[config.mk]
export PLATFORM = asap7
export DESIGN_NAME = hazard_ctrl
export DESIGN_NICKNAME = d
export VERILOG_FILES = /design/src/rtl/pipe_pkg.sv /design/src/rtl/sat_counter.sv /design/src/rtl/hazard_ctrl.sv
export SDC_FILE = /design/constraint.sdc
export NUM_CORES = 1
export LEC_CHECK = 0
export ABC_CLOCK_PERIOD_IN_PS = 270
export BUFFER_PORTS_ARGS = -buffer_cell BUFx2_ASAP7_75t_R
export CAP_MARGIN = 10
export CELL_PAD_IN_SITES_DETAIL_PLACEMENT = 1
export CELL_PAD_IN_SITES_GLOBAL_PLACEMENT = 1
export CORE_UTILIZATION = 43
export CORNER = BC
export DETAILED_ROUTE_END_ITERATION = 6
export PLACE_DENSITY = 0.81
export SLEW_MARGIN = 20
export SYNTH_ARGS = -nofsm -noshare
export SYNTH_HDL_FRONTEND = slang
export SYNTH_SLANG_ARGS = --single-unit
export TNS_END_PERCENT = 10
[constraint.sdc]
# times in ps, capacitances in fF
create_clock -name clk -period 270 [get_ports clk]
set_input_delay 54 -clock clk [delete_from_list [all_inputs] [get_ports clk]]
set_output_delay 54 -clock clk [all_outputs]
set_load 1 [all_outputs]
[src/rtl/pipe_pkg.sv]
// Shared pipeline definitions: hazard-sequencer state encoding and register-file constants.
package pipe_pkg;

  localparam int REG_W    = 5;
  localparam int ZERO_REG = 31;
  localparam int CNT_W    = 32;

  typedef enum logic [1:0] {
    RUN     = 2'd0,
    LDSTALL = 2'd1,
    REDIR   = 2'd2
  } state_t;

endpackage

[src/rtl/sat_counter.sv]
// Up-counter with synchronous clear that sticks at all-ones instead of wrapping.
module sat_counter #(
  parameter int CNT_W = 32
) (
  input  logic             clk,
  input  logic             clr,
  input  logic             en,
  output logic [CNT_W-1:0] q
);

  always_ff @(posedge clk) begin
    if (clr) begin
      q <= '0;
    end else if (en && (q != {CNT_W{1'b1}})) begin
      q <= q + 1'b1;
    end
  end

endmodule

[src/rtl/hazard_ctrl.sv]
// Stall/flush sequencer beside the IF/ID and ID/EX registers: load-use and flag-use
// stalls, EX-resolved branch redirects, and saturating stall/flush counters.
module hazard_ctrl #(
  parameter int REG_W    = pipe_pkg::REG_W,
  parameter int ZERO_REG = pipe_pkg::ZERO_REG,
  parameter int CNT_W    = pipe_pkg::CNT_W
) (
  input  logic             clk,
  input  logic             reset,
  input  logic [REG_W-1:0] Rn_id,
  input  logic [REG_W-1:0] Ab_id,
  input  logic             useb_id,
  input  logic             bcond_id,
  input  logic [REG_W-1:0] Rd_ex,
  input  logic             RegWrite_ex,
  input  logic             MemtoReg_ex,
  input  logic             update_ex,
  input  logic             br_taken_ex,
  input  logic             mem_busy,
  output logic             pc_en,
  output logic             ifid_en,
  output logic             ifid_flush,
  output logic             idex_bubble,
  output logic [CNT_W-1:0] stall_cnt,
  output logic [CNT_W-1:0] flush_cnt,
  output logic [1:0]       state_dbg
);
  import pipe_pkg::*;

  localparam logic [REG_W-1:0] ZERO_IDX = REG_W'(ZERO_REG);

  state_t state;
  state_t state_nxt;
  logic   load_use;
  logic   flag_use;
  logic   hazard;
  logic   stall_inc;
  logic   flush_inc;

  // Handshake-free block: every output is a level valid for the current cycle only,
  // consumed by the pipeline registers at the next posedge.
  assign load_use = MemtoReg_ex && RegWrite_ex && (Rd_ex != ZERO_IDX) &&
                    ((Rd_ex == Rn_id) || (useb_id && (Rd_ex == Ab_id)));
  assign flag_use = bcond_id && update_ex;
  assign hazard   = load_use || flag_use;

  always_ff @(posedge clk) begin
    if (reset) begin
      state <= RUN;
    end else begin
      state <= state_nxt;
    end
  end

  always_comb begin
    state_nxt = state;
    if (!mem_busy) begin
      case (state)
        RUN, REDIR: begin
          if (br_taken_ex)  state_nxt = REDIR;
          else if (hazard)  state_nxt = LDSTALL;
          else              state_nxt = RUN;
        end
        // The bubble already separates producer and consumer; forwarding covers it now.
        LDSTALL: state_nxt = br_taken_ex ? REDIR : RUN;
        default: state_nxt = RUN;
      endcase
    end
  end

  always_comb begin
    pc_en       = 1'b1;
    ifid_en     = 1'b1;
    ifid_flush  = 1'b0;
    idex_bubble = 1'b0;
    stall_inc   = 1'b0;
    flush_inc   = 1'b0;
    if (reset) begin
      pc_en       = 1'b0;
      ifid_en     = 1'b0;
      ifid_flush  = 1'b1;
      idex_bubble = 1'b1;
    end else if (mem_busy) begin
      pc_en       = 1'b0;
      ifid_en     = 1'b0;
    end else if (br_taken_ex) begin
      ifid_flush  = 1'b1;
      idex_bubble = 1'b1;
      flush_inc   = 1'b1;
    end else if (hazard && (state != LDSTALL)) begin
      pc_en       = 1'b0;
      ifid_en     = 1'b0;
      idex_bubble = 1'b1;
      stall_inc   = 1'b1;
    end
  end

  assign state_dbg = state;

  sat_counter #(.CNT_W(CNT_W)) u_stall_cnt (
    .clk (clk),
    .clr (reset),
    .en  (stall_inc),
    .q   (stall_cnt)
  );

  sat_counter #(.CNT_W(CNT_W)) u_flush_cnt (
    .clk (clk),
    .clr (reset),
    .en  (flush_inc),
    .q   (flush_cnt)
  );

endmodule

# Word-level counts from Yosys, hierarchy flattened
# Cells that the tools add are included.
[word_totals] regBits=66 inputBits=24 wordCells=44
[classes] add_sub_neg=2 eq_ne=8 n_mux=19 reduce_logical=12
[ops] operator="$add A32 B1 Y32 const B" n=2
[ops] operator="$ne A32 B32 Y1 const B" n=2
[ops] operator="$mux W1" n=16
[ops] operator="$eq A5 B5 Y1" n=2
[ops] operator="$logic_and A1 B1 Y1" n=8
[ops] operator="$ne A5 B5 Y1 const B" n=1
[ops] operator="$mux W2" n=2
[ops] operator="$pmux W2 S2" n=1
[ops] operator="$eq A2 B1 Y1 const B" n=1
[ops] operator="$eq A2 B2 Y1 const B" n=1
[ops] operator="$logic_not A2 Y1" n=1
[ops] operator="$logic_or A1 B1 Y1" n=2
[ops] operator="$ne A2 B1 Y1 const B" n=1
[ops] operator="$reduce_or A2 Y1" n=1

# Depth between registers and ports, before layout
# Gate-level depths: netlist of run 1.
[depth] depth_word=11 ltp_mapped=8 depth_no_buf=6

# Modules after synthesis
# Synthesis of run 1 repeated with hierarchy kept, for this count alone.
[unflattened] cells_unflattened=452 hier_area_um2=55.754
[modules_own_cells] module="sat_counter" instances=2 cells_each=198 area_per_inst_um2=24.903 seq_area_each_um2=9.331
[modules_own_cells] module="hazard_ctrl" instances=1 cells_each=56 area_per_inst_um2=5.949 seq_area_each_um2=0.583

# Least setup slack after synthesis of run 1
# OpenSTA, ideal clock, no wires.
[synth_path] path_kind="flip-flop to flip-flop" start="register u_flush_cnt.q[10]" end="register u_flush_cnt.q[20]" setup_ps=14.9 arrival_time_ps=223.8 path_slack_ps=31.3 path_stages_with_launch=9 path_buffers=2 synth_period_minus_slack_ps=238.7 path_cell_list="DFFHQNx1 OR5x2 OR4x1 BUFx6f OA31x2 BUFx12f NAND2x2 XNOR2x1 AND2x4"
[synth_via] elab_chain_len=2 word_cells_on_any_way=3 classes_between="1 x add/sub; 1 x eq/ne; 1 x reduce/logical"
[synth_rtl] element="from (decl)" line="sat_counter.sv:8" text="output logic [CNT_W-1:0] q"
[synth_rtl] element="from (signal assigned)" line="sat_counter.sv:15" text="q <= q + 1'b1;"
[synth_rtl] element="parallel branches: the longest is 2 deep, another holds $add A32 B1 Y32"
# Parallel ways; which one is timed is not known.
# A chain may end at the register's enable or synchronous reset.

# Final worst setup path of run 1
[layout_path] start="input port Rd_ex[2]" end="output port ifid_en"
[layout_via] elab_chain_len=10 word_cells_on_any_way=13 classes_between="3 x eq/ne; 4 x mux; 6 x reduce/logical"
[layout_rtl] element="from (decl)" line="hazard_ctrl.sv:14" text="input logic [REG_W-1:0] Rd_ex,"
[layout_rtl] element="$eq A5 B5 Y1" line="hazard_ctrl.sv:43" text="((Rd_ex == Rn_id) || (useb_id && (Rd_ex == Ab_id)));"
[layout_rtl] element="$logic_and A1 B1 Y1" line="hazard_ctrl.sv:43"
[layout_rtl] element="$logic_or A1 B1 Y1" line="hazard_ctrl.sv:43"
[layout_rtl] element="$logic_and A1 B1 Y1 (*)" line="hazard_ctrl.sv:42" text="assign load_use = MemtoReg_ex && RegWrite_ex && (Rd_ex != ZERO_IDX) &&"
[layout_rtl] element="$logic_or A1 B1 Y1 (*)" line="hazard_ctrl.sv:45" text="assign hazard = load_use || flag_use;"
[layout_rtl] element="$logic_and A1 B1 Y1 (*)" line="hazard_ctrl.sv:90" text="end else if (hazard && (state != LDSTALL)) begin"
[layout_rtl] element="$mux W1 (*)" line="hazard_ctrl.sv:90"
[layout_rtl] element="$mux W1 (*)" line="hazard_ctrl.sv:86" text="end else if (br_taken_ex) begin"
[layout_rtl] element="$mux W1 (*)" line="hazard_ctrl.sv:83" text="end else if (mem_busy) begin"
[layout_rtl] element="$mux W1 (*)" line="hazard_ctrl.sv:78" text="if (reset) begin"
[layout_rtl] element="to (decl)" line="hazard_ctrl.sv:21" text="output logic ifid_en,"
# Mark *: on every way between the ends. The rest lies on a longest branch, timed or not.

==> metrics, run 1 <==
status finished, final reports clean; pwr dens 11000 nW/um^2; Crit path required time 216 ps; TritonCTS buffer count 9; Avg Inst Size Synth 0.126 um^2; Internal 0.000570 W; dpl ws 14.1 ps; Initial Util 44.5%; initial DRC count 131; Yosys top cell area share 34.4%; Root Driver BUFx4; CP peak stage delay 32 ps; H-tree depth 3; yosys warns 1; largest area contributor in the netlist DFFHQNx1; post-route ant nets 0; final setup fails 0; final instance area 66.6 um^2; DP Area 64.6 um^2; final period utilization 94.6%; first-pass GRT wire length slightly below 2000 um; Reg power frac between 50% and 60%; hold_buf cts 0; Layout Skew 3.04 ps; clock sinks 66; RSZ-0062 raised after global routing false; CP max FO 3; post_cts resized 0; core area around 130 um^2; critical path type primary input to primary output; CTS tree done; height of the chip 13.4 um; Pins Over Slew Limit 0; Sum Neg Setup Slack 0 ps; TritonRoute pass-1 iters 3; most common cell after layout, fill and taps aside BUFx2; chip width 13.4 um; number of global-route vias before repair 4192; Final nets between 500 and 600; die area 180 um^2; grt M3 use 16.7%; clock latency on the worst-skew pair around 47 ps; final hold violations 0; startpoint class of the critical path primary input; sequential fraction of the synthesis area roughly 34%; row count 41; switching share of power 21.9%; all-layer global routing usage 8.45%; max_cap viols 0; critical-path cell list BUFx2, XOR2x2, OR5x1, OA21x2, OAI21x1, OA21x2, AOI211x1, BUFx2; Port Buffers 93; Post-Route WL 1210 um; gp weighted congestion 0.527; largest net degree at the start of global routing 49; Max Clock Freq slightly below 4000 MHz; Slew HR approximately 73%; Worst Path Arrival just over 200 ps; Mapped Cells between 400 and 500; IR drop worst, VDD roughly 2900 uV; Synth Cell Area 55.9 um^2; fin worst setup slack 14.6 ps; count of cell types in the netlist 40; Syn Nets 469; worst slew pin tran 87.7 ps; P&R area growth vs syn 19.1%; crit end category primary output; crit path time final 255 ps; I/O Pins 94; commonest non-fill, non-tap cells in the layout 96 x BUFx2, 74 x INVx1, 66 x DFFHQNx1; maximum clock path buffer count 2; GRT Max-Usage Layer M2; Leak roughly 43 nW; Comb power frac 7.0%; DRC Markers 0; CP max-delay cell OR5x1; layout cell share with drive strength beyond 1 between 40 and 50%; Via density 6.89; number of synthesized register bits 66; GRT M2 Usage 18.1%; Clock power frac 42.4%; Total Power Consumption 0.000730 W; CTS clk-pin slew, worst paths 16 ps; P_sw 0.000160 W; Worst Hold Class primary input to flop; antenna cell count 0; gr ovfl total 0; dominant cells by area after synthesis DFFHQNx1 34%, INVx1 5.8%, OA211x2 4.8%; M4 GRT Util 3.90%; number of setup buffers added after CTS 0; detailed placement HPWL 917 um; drt wl/cell 1.93 um; routed via count 4317
[synthesized netlist by cell type]
library cell	number
OR4x1	10
OA31x2	2
AND3x2	4
OR5x1	12
XOR2x2	9
AND2x4	2
OAI21x1	20
AND4x1	6
OA22x2	1
AND2x2	18
AND3x1	21
AO31x2	1
NAND3x1	1
AO21x1	29
XNOR2x1	4
NAND2x2	3
AOI221x1	2
XNOR2x2	9
OR4x2	3
AOI211x1	3
NOR2x1	17
OR3x1	25
AOI21x1	8
AND5x1	2
OR5x2	1
BUFx3	1
AO32x1	1
BUFx6f	1
DFFHQNx1	66
OR2x2	7
BUFx12f	1
NOR3x1	9
NOR3x2	2
AND4x2	3
OR3x2	1
BUFx2	17
OA21x2	17
NAND2x1	9
INVx1	74
OA211x2	23
[cell type report]
cell class | count | area, um^2
multi-input cells | 285 | 31.7
fillers | 903 | 58.9
flip-flops and latches | 66 | 19.2
repair buffers | 104 | 8.09
clock buffers | 16 | 1.95
inverters | 74 | 3.24
well taps | 82 | 2.39
[routing by layer]
metal	vias up	wire, um
M7	-	0
M4	53	110
M6	0	0
M2	2326	477
M5	0	43
M1	1721	-
M3	217	577
[through the flow]
| stage | hold slack, ps | std cells | util (%) |
|---|---|---|---|
| after global routing | 38.2 | 627 | 53.1 |
| final | 39.2 | 627 | 53.1 |
| after global placement | 41.8 | 611 | 51.5 |
| after detailed placement | 42.9 | 611 | 51.5 |
| after CTS | 37.5 | 627 | 53.1 |
| after floorplan | 40.3 | 445 | - |
[worst max-delay path, delay by kind of cell]
family	cells	cell delay, ps
AO/OA/AOI/OAI	4	63
XOR/XNOR	1	20
buffers and inverters	2	32
AND/OR/NAND/NOR	1	32
[worst paths after layout]
check / startpoint / depth (start not counted) / slack (ps) / endpoint
worst max-delay path: Rd_ex[2] / 8 / 15 / ifid_en
worst min register to register: u_flush_cnt.q[31]$_SDFFE_PP0P_ / 1 / 43 / u_flush_cnt.q[31]$_SDFFE_PP0P_
worst max register to register: u_stall_cnt.q[1]$_SDFFE_PP0P_ / 6 / 24 / u_stall_cnt.q[29]$_SDFFE_PP0P_
worst min-delay path: reset / 3 / 39 / u_stall_cnt.q[24]$_SDFFE_PP0P_
[power groups by stage]
stage | logic [W] | registers [W] | clock network (W)
floorplan | 0.0000360 | 0.000383 | 0
global placement | 0.0000506 | 0.000383 | 0
detailed placement | 0.0000513 | 0.000383 | 0
CTS | 0.0000514 | 0.000370 | 0.000313
global route | 0.0000534 | 0.000369 | 0.000325
finish | 0.0000508 | 0.000370 | 0.000310
[kinds of logic (layout without fill, tap and decap cells)]
kind of cell           count (synthesis)  count (layout)  synth area share [%]
XOR/XNOR                              22              22                  6.42
AND/OR/NAND/NOR                      156             156                  28.6
buffers and inverters                 94             194                  8.89
AO/OA/AOI/OAI                        107             107                  21.6
flip-flops                            66              66                  34.4
[state kept, by name, indices dropped and copies added, names as in the netlist]
name,count
state_dbg,2
u_flush_cnt.q,32
u_stall_cnt.q,32
No activity file was read; power rests on OpenSTA's default activity.
==> run 2, diff against run 1 <==
--- a/config.mk
+++ b/config.mk
@@ -9,11 +9,12 @@
 export BUFFER_PORTS_ARGS = -buffer_cell BUFx2_ASAP7_75t_R
 export CAP_MARGIN = 10
 export CELL_PAD_IN_SITES_DETAIL_PLACEMENT = 1
-export CELL_PAD_IN_SITES_GLOBAL_PLACEMENT = 1
-export CORE_UTILIZATION = 43
+export CELL_PAD_IN_SITES_GLOBAL_PLACEMENT = 2
+export CORE_UTILIZATION = 35
 export CORNER = BC
 export DETAILED_ROUTE_END_ITERATION = 6
 export PLACE_DENSITY = 0.81
+export REMOVE_ABC_BUFFERS = 1
 export SLEW_MARGIN = 20
 export SYNTH_ARGS = -nofsm -noshare
 export SYNTH_HDL_FRONTEND = slang
==> run 2 against run 1 <==
Effect of this change: clock power grew 17%; final cell count up 2.6%; worst hold slack better by 0.59 ps; largest power group unchanged; sequential share of layout area decreased by 0.40 points; register-to-register slack hardly changed; via count grew 0.56%; power rose by 7.4%; clock skew down 0.38 ps; highest routed layer unchanged; global-route usage down 1.1 points.
==> metrics, run 2 (synthesized netlist as in run 1, its figures left out) <==
status finished, final reports clean; Sum Neg Setup Slack 0 ps (unchanged); RSZ-0062 raised after global routing false; Pins Over Slew Limit 0 (unchanged); chip width 14.6 um (+9.2%); Hold Slack 39.8 ps (+0.590 ps); largest net degree at the start of global routing 31 (-37%); DRC Markers 0 (unchanged); Layout Skew 2.66 ps (-0.380 ps); TritonRoute pass-1 iters 3 (unchanged); layout cell share with drive strength beyond 1 42.1% (+0.64 points); final instance area 67.5 um^2 (+1.4%); Initial Util 35.8% (-8.8 points); height of the chip 14.6 um (+9.2%); Worst Hold Class primary input to flop; gr ovfl total 0 (unchanged); number of global-route vias before repair 4359 (+4.0%); clock latency on the worst-skew pair 47 ps (about the same); final period utilization 94.6% (about the same); CTS tree done; drt wl/cell 1.98 um (+2.8%); CP bufs+invs 2 (unchanged); max_cap viols 0 (unchanged); initial DRC count 99 (-24%); hold_buf cts 0 (unchanged); CP max FO 3 (unchanged); antenna cell count 0 (unchanged); P&R area growth vs syn 20.8%; most common cell after layout, fill and taps aside BUFx2; Total Power Consumption 0.000784 W (+7.4%); crit end category primary output; Slew HR 73.6% (+1.0 points); TritonCTS buffer count 9 (unchanged); maximum clock path buffer count 2 (unchanged); critical-path cell list BUFx2, XOR2x2, OR5x1, OA21x2, OAI21x1, OA21x2, AOI211x1, BUFx2; first-pass GRT wire length 2030 um (+2.9%); CTS clk-pin slew, worst paths 16 ps (about the same); worst slew pin tran 84.5 ps (-3.20 ps); IR drop worst, VDD 4800 uV (+63%); CP peak stage delay 32 ps (about the same); dpl ws 14.0 ps (-0.148 ps); Worst Path Arrival 201 ps (about the same); Root Driver BUFx4; final setup fails 0 (unchanged); Crit path required time 216 ps (about the same); all-layer global routing usage 7.39% (-1.1 points); H-tree depth 3 (unchanged); post-route ant nets 0 (unchanged); CP max-delay cell OR5x1; CP top delay family compound AO/OA/AOI/OAI gates; detailed placement HPWL 973 um (+6.1%); final hold violations 0 (unchanged); M3 WL 621 um (+7.6%); DP Area 65.2 um^2 (+0.81%); I/O Pins 94 (unchanged); Max Clock Freq 3910 MHz (about the same); Final nets 570 (+1.1%); commonest non-fill, non-tap cells in the layout 93 x BUFx2, 74 x INVx1, 66 x DFFHQNx1; Leak 43.1 nW (+1.0%); core area 156 um^2 (+24%); routed via count 4341 (+0.56%); number of setup buffers added after CTS 0 (unchanged); crit path time final 255 ps (+0.0389 ps); Post-Route WL 1270 um (+5.5%); Via density 6.75 (-1.9%); critical path type primary input to primary output; startpoint class of the critical path primary input; pwr dens 11600 nW/um^2 (+5.9%); row count 46 (+12%); gp weighted congestion 0.566 (+7.3%); M2 wire length 487 um (+2.1%); die area 214 um^2 (+19%); top routing layer used M5; fin worst setup slack 14.6 ps (-0.0389 ps); WL M4 107 um (-2.7%); clock sinks 66 (unchanged); FILL cells 1017 (+13%); post_cts resized 0 (unchanged); Port Buffers 93 (unchanged)
[run 2: cell count changes in the layout (fill, tap and decap cells not counted), sizes merged]
| cell | previous run | this run |
|---|---|---|
| BUF | 120 | 125 |
| INV | 74 | 75 |
[run 2: power breakdown]
| part | switching, W | internal, W | leakage (nW) |
|---|---|---|---|
| registers | 0.000000886 | 0.000368 | 10.9 |
| clock network | 0.000141 | 0.000222 | 2.05 |
| logic | 0.0000264 | 0.0000250 | 30.2 |
[run 2: final cells by class]
cell class	count	area [um^2]	area share [%]
Multi-Input combinational cell	285	31.7	46.9
Sequential cell	66	19.2	28.5
Timing Repair Buffer	110	8.33	12.3
Inverter	74	3.24	4.79
Tap cell	92	2.68	3.97
Clock buffer	15	2.29	3.39
Clock inverter	1	0.0729	0.108
[run 2: final timing paths]
kind                                                      from                              to  slack (ps)  depth (start not counted)
worst min-delay path                                  mem_busy       state_dbg[1]$_SDFFE_PP0N_          40                          3
worst max register to register  u_stall_cnt.q[26]$_SDFFE_PP0P_   u_stall_cnt.q[0]$_SDFFE_PP0P_          26                          7
worst min register to register  u_flush_cnt.q[31]$_SDFFE_PP0P_  u_flush_cnt.q[31]$_SDFFE_PP0P_          43                          1
worst max-delay path                                  Rd_ex[2]                         ifid_en          15                          8
[run 2: metrics by stage]
step | cells | util (%)
after global routing | 643 | 43.2
after detailed placement | 627 | 41.7
after global placement | 627 | 41.7
final | 643 | 43.2
after CTS | 643 | 43.2
after floorplan | 425 | -
[run 2: layer usage]
layer | vias up | track usage (%)
M1 | 1732 | -
M2 | 2343 | 15.2
M3 | 202 | 15.2
M4 | 64 | 3.24
M5 | 0 | 2.39
M6 | 0 | 0
M7 | - | 0
[run 2: worst register-to-register path: cells and delay by family (launching register included)]
kind / cells / stage delay (ps)
AOI/OAI and AO/OA: 3 / 48
buffers and inverters: 1 / 27
DFF: 1 / 45
and+or+nand+nor: 3 / 117
==> run 3, diff against run 2 <==
--- a/config.mk
+++ b/config.mk
@@ -13,7 +13,7 @@
 export CORE_UTILIZATION = 35
 export CORNER = BC
 export DETAILED_ROUTE_END_ITERATION = 6
-export PLACE_DENSITY = 0.81
+export PLACE_DENSITY_LB_ADDON = 0.1
 export REMOVE_ABC_BUFFERS = 1
 export SLEW_MARGIN = 20
 export SYNTH_ARGS = -nofsm -noshare
==> run 3 against run 2 <==
Effect of this change: clock skew up 0.16 ps; non-clock buffer count rose by 5; global-route usage increased by 0.22 points; setup slack lost 1.3 ps; maximum frequency shrank 0.52%; via count up 0.16%.
==> metrics, run 3 (synthesized netlist as in run 1, its figures left out) <==
RSZ-0062 raised after global routing false; hold_buf cts 0 (unchanged); IR drop worst, VDD 2620 uV (-45%); CP bufs+invs 2 (unchanged); commonest non-fill, non-tap cells in the layout 97 x BUFx2, 74 x INVx1, 66 x DFFHQNx1; crit end category primary output; clock latency on the worst-skew pair 46 ps (about the same); Total Power Consumption 0.000706 W (-10%); TritonRoute pass-1 iters 4 (+1); Worst Hold Class primary input to flop; row count 46 (unchanged); clock sinks 66 (unchanged); all-layer global routing usage 7.61% (+0.22 points); Leak 43.2 nW (+0.21%); critical path type primary input to primary output; Sum Neg Setup Slack 0 ps (unchanged); Root Driver BUFx4; hold endpoint u_flush_cnt.q[31]$_SDFFE_PP0P_; drt wl/cell 2.01 um (+1.6%); first-pass GRT wire length 2090 um (+2.7%); most common cell after layout, fill and taps aside BUFx2; Port Buffers 93 (unchanged); final hold violations 0 (unchanged); TritonCTS buffer count 9 (unchanged); max_cap viols 0 (unchanged); layout cell share with drive strength beyond 1 42.6% (+0.52 points); r2r setup slk 27 ps (+2 ps); final period utilization 95.1% (+0.49 points); routed via count 4348 (+0.16%); WL M4 73 um (-32%); critical-path cell list BUFx2, XOR2x2, OR5x1, OA21x2, OAI21x1, OA21x2, AOI211x1, BUFx2; chip width 14.6 um (unchanged); Pins Over Slew Limit 0 (unchanged); Slew HR 80.6% (+7.0 points); CP peak stage delay 32 ps (about the same); die area 214 um^2 (unchanged); DRC Markers 0 (unchanged); number of global-route vias before repair 4417 (+1.3%); M2 wire length 547 um (+12%); Via density 6.71 (-0.61%); initial DRC count 70 (-29%); Reg2Reg Capture Point u_flush_cnt.q[5]$_SDFFE_PP0P_; post-route ant nets 0 (unchanged); CTS tree done; hold depth 3 (unchanged); CP max FO 3 (unchanged); CP max-delay cell OR5x1; dpl ws 13.9 ps (-0.0920 ps); status finished, final reports clean; worst slew pin tran 62.2 ps (-22.3 ps); fin worst setup slack 13.2 ps (-1.33 ps); crit path time final 257 ps (+1.33 ps); Post-Route WL 1300 um (+2.4%); pwr dens 10500 nW/um^2 (-9.8%); height of the chip 14.6 um (unchanged); Layout Skew 2.82 ps (+0.156 ps); P&R area growth vs syn 20.6%; gr ovfl total 0 (unchanged); Worst Path Arrival 203 ps (about the same); H-tree depth 3 (unchanged); CTS clk-pin slew, worst paths 17 ps (about the same); startpoint class of the critical path primary input; Max Clock Freq 3890 MHz (-0.52%); antenna cell count 0 (unchanged); R2R depth 7 (unchanged); number of setup buffers added after CTS 0 (unchanged); CP top delay family compound AO/OA/AOI/OAI gates; I/O Pins 94 (unchanged); final setup fails 0 (unchanged); worst r2r src u_flush_cnt.q[3]$_SDFFE_PP0P_; Initial Util 35.8% (unchanged); M3 WL 606 um (-2.4%); Crit path required time 216 ps (about the same); gp weighted congestion 0.529 (-6.5%); post_cts resized 0 (unchanged); core area 156 um^2 (unchanged); maximum clock path buffer count 2 (unchanged); largest net degree at the start of global routing 27 (-13%); hold path startpoint reset; Final nets 575 (+0.88%); detailed placement HPWL 995 um (+2.3%)
## run 3: cell count changes in the layout (fill, tap and decap cells not counted)
cell | previous run | this run
BUFx12 | 3 | 2
BUFx2 | 93 | 97
BUFx24 | 1 | 0
BUFx3 | 16 | 20
BUFx4f | 2 | 0
BUFx6f | 1 | 2
## run 3: tightest hold or removal path: stages
cell and delay [ps]:
BUFx2 15, BUFx3 20, AOI21x1 7
## run 3: area by class of cell
class | instances | area (um^2)
tap | 92 | 2.68
clock buffer | 15 | 1.68
inverter | 74 | 3.24
timing repair buffer | 115 | 8.82
sequential | 66 | 19.2
fill | 1031 | 88.9
clock inverter | 1 | 0.0729
multi-input combinational | 285 | 31.7
## run 3: how the worst max path moves through the flow
stage / from / endpoint / slack [ps] / cells past startpoint
global placement: Rd_ex[2] / pc_en / 15 / 8
global route: Rd_ex[4] / ifid_en / 8 / 8
CTS: Rd_ex[2] / ifid_en / 14 / 8
floorplan: Rn_id[2] / u_stall_cnt.q[23]$_SDFFE_PP0P_ / 13 / 6
finish: Rd_ex[4] / ifid_en / 13 / 8
detailed placement: Rd_ex[4] / ifid_en / 14 / 8
## run 3: per-layer routing
layer	share of wire, %	global-route usage [%]	up-vias
M2	42	16.7	2382
M4	5.6	2.20	63
M3	46	14.9	161
M5	5.8	3.36	0
M6	0	0	0
M7	0	0	-
M1	-	-	1742
## run 3: report_power, final
part           internal (W)  switching [W]  total [W]
clock network      0.000150       0.000135   0.000284
registers          0.000369    0.000000878   0.000370
logic             0.0000256      0.0000265  0.0000521
## run 3: through the flow
stage                     hold WS (ps)  instances  cell area (um^2)  util [%]
after CTS                         37.0        648              67.4      43.1
final                             38.3        648              67.4      43.1
after global placement            42.4        632              65.7      42.0
after global routing              37.0        648              67.4      43.1
after detailed placement          42.5        632              65.7      42.0
after floorplan                   39.9        425              54.2         -
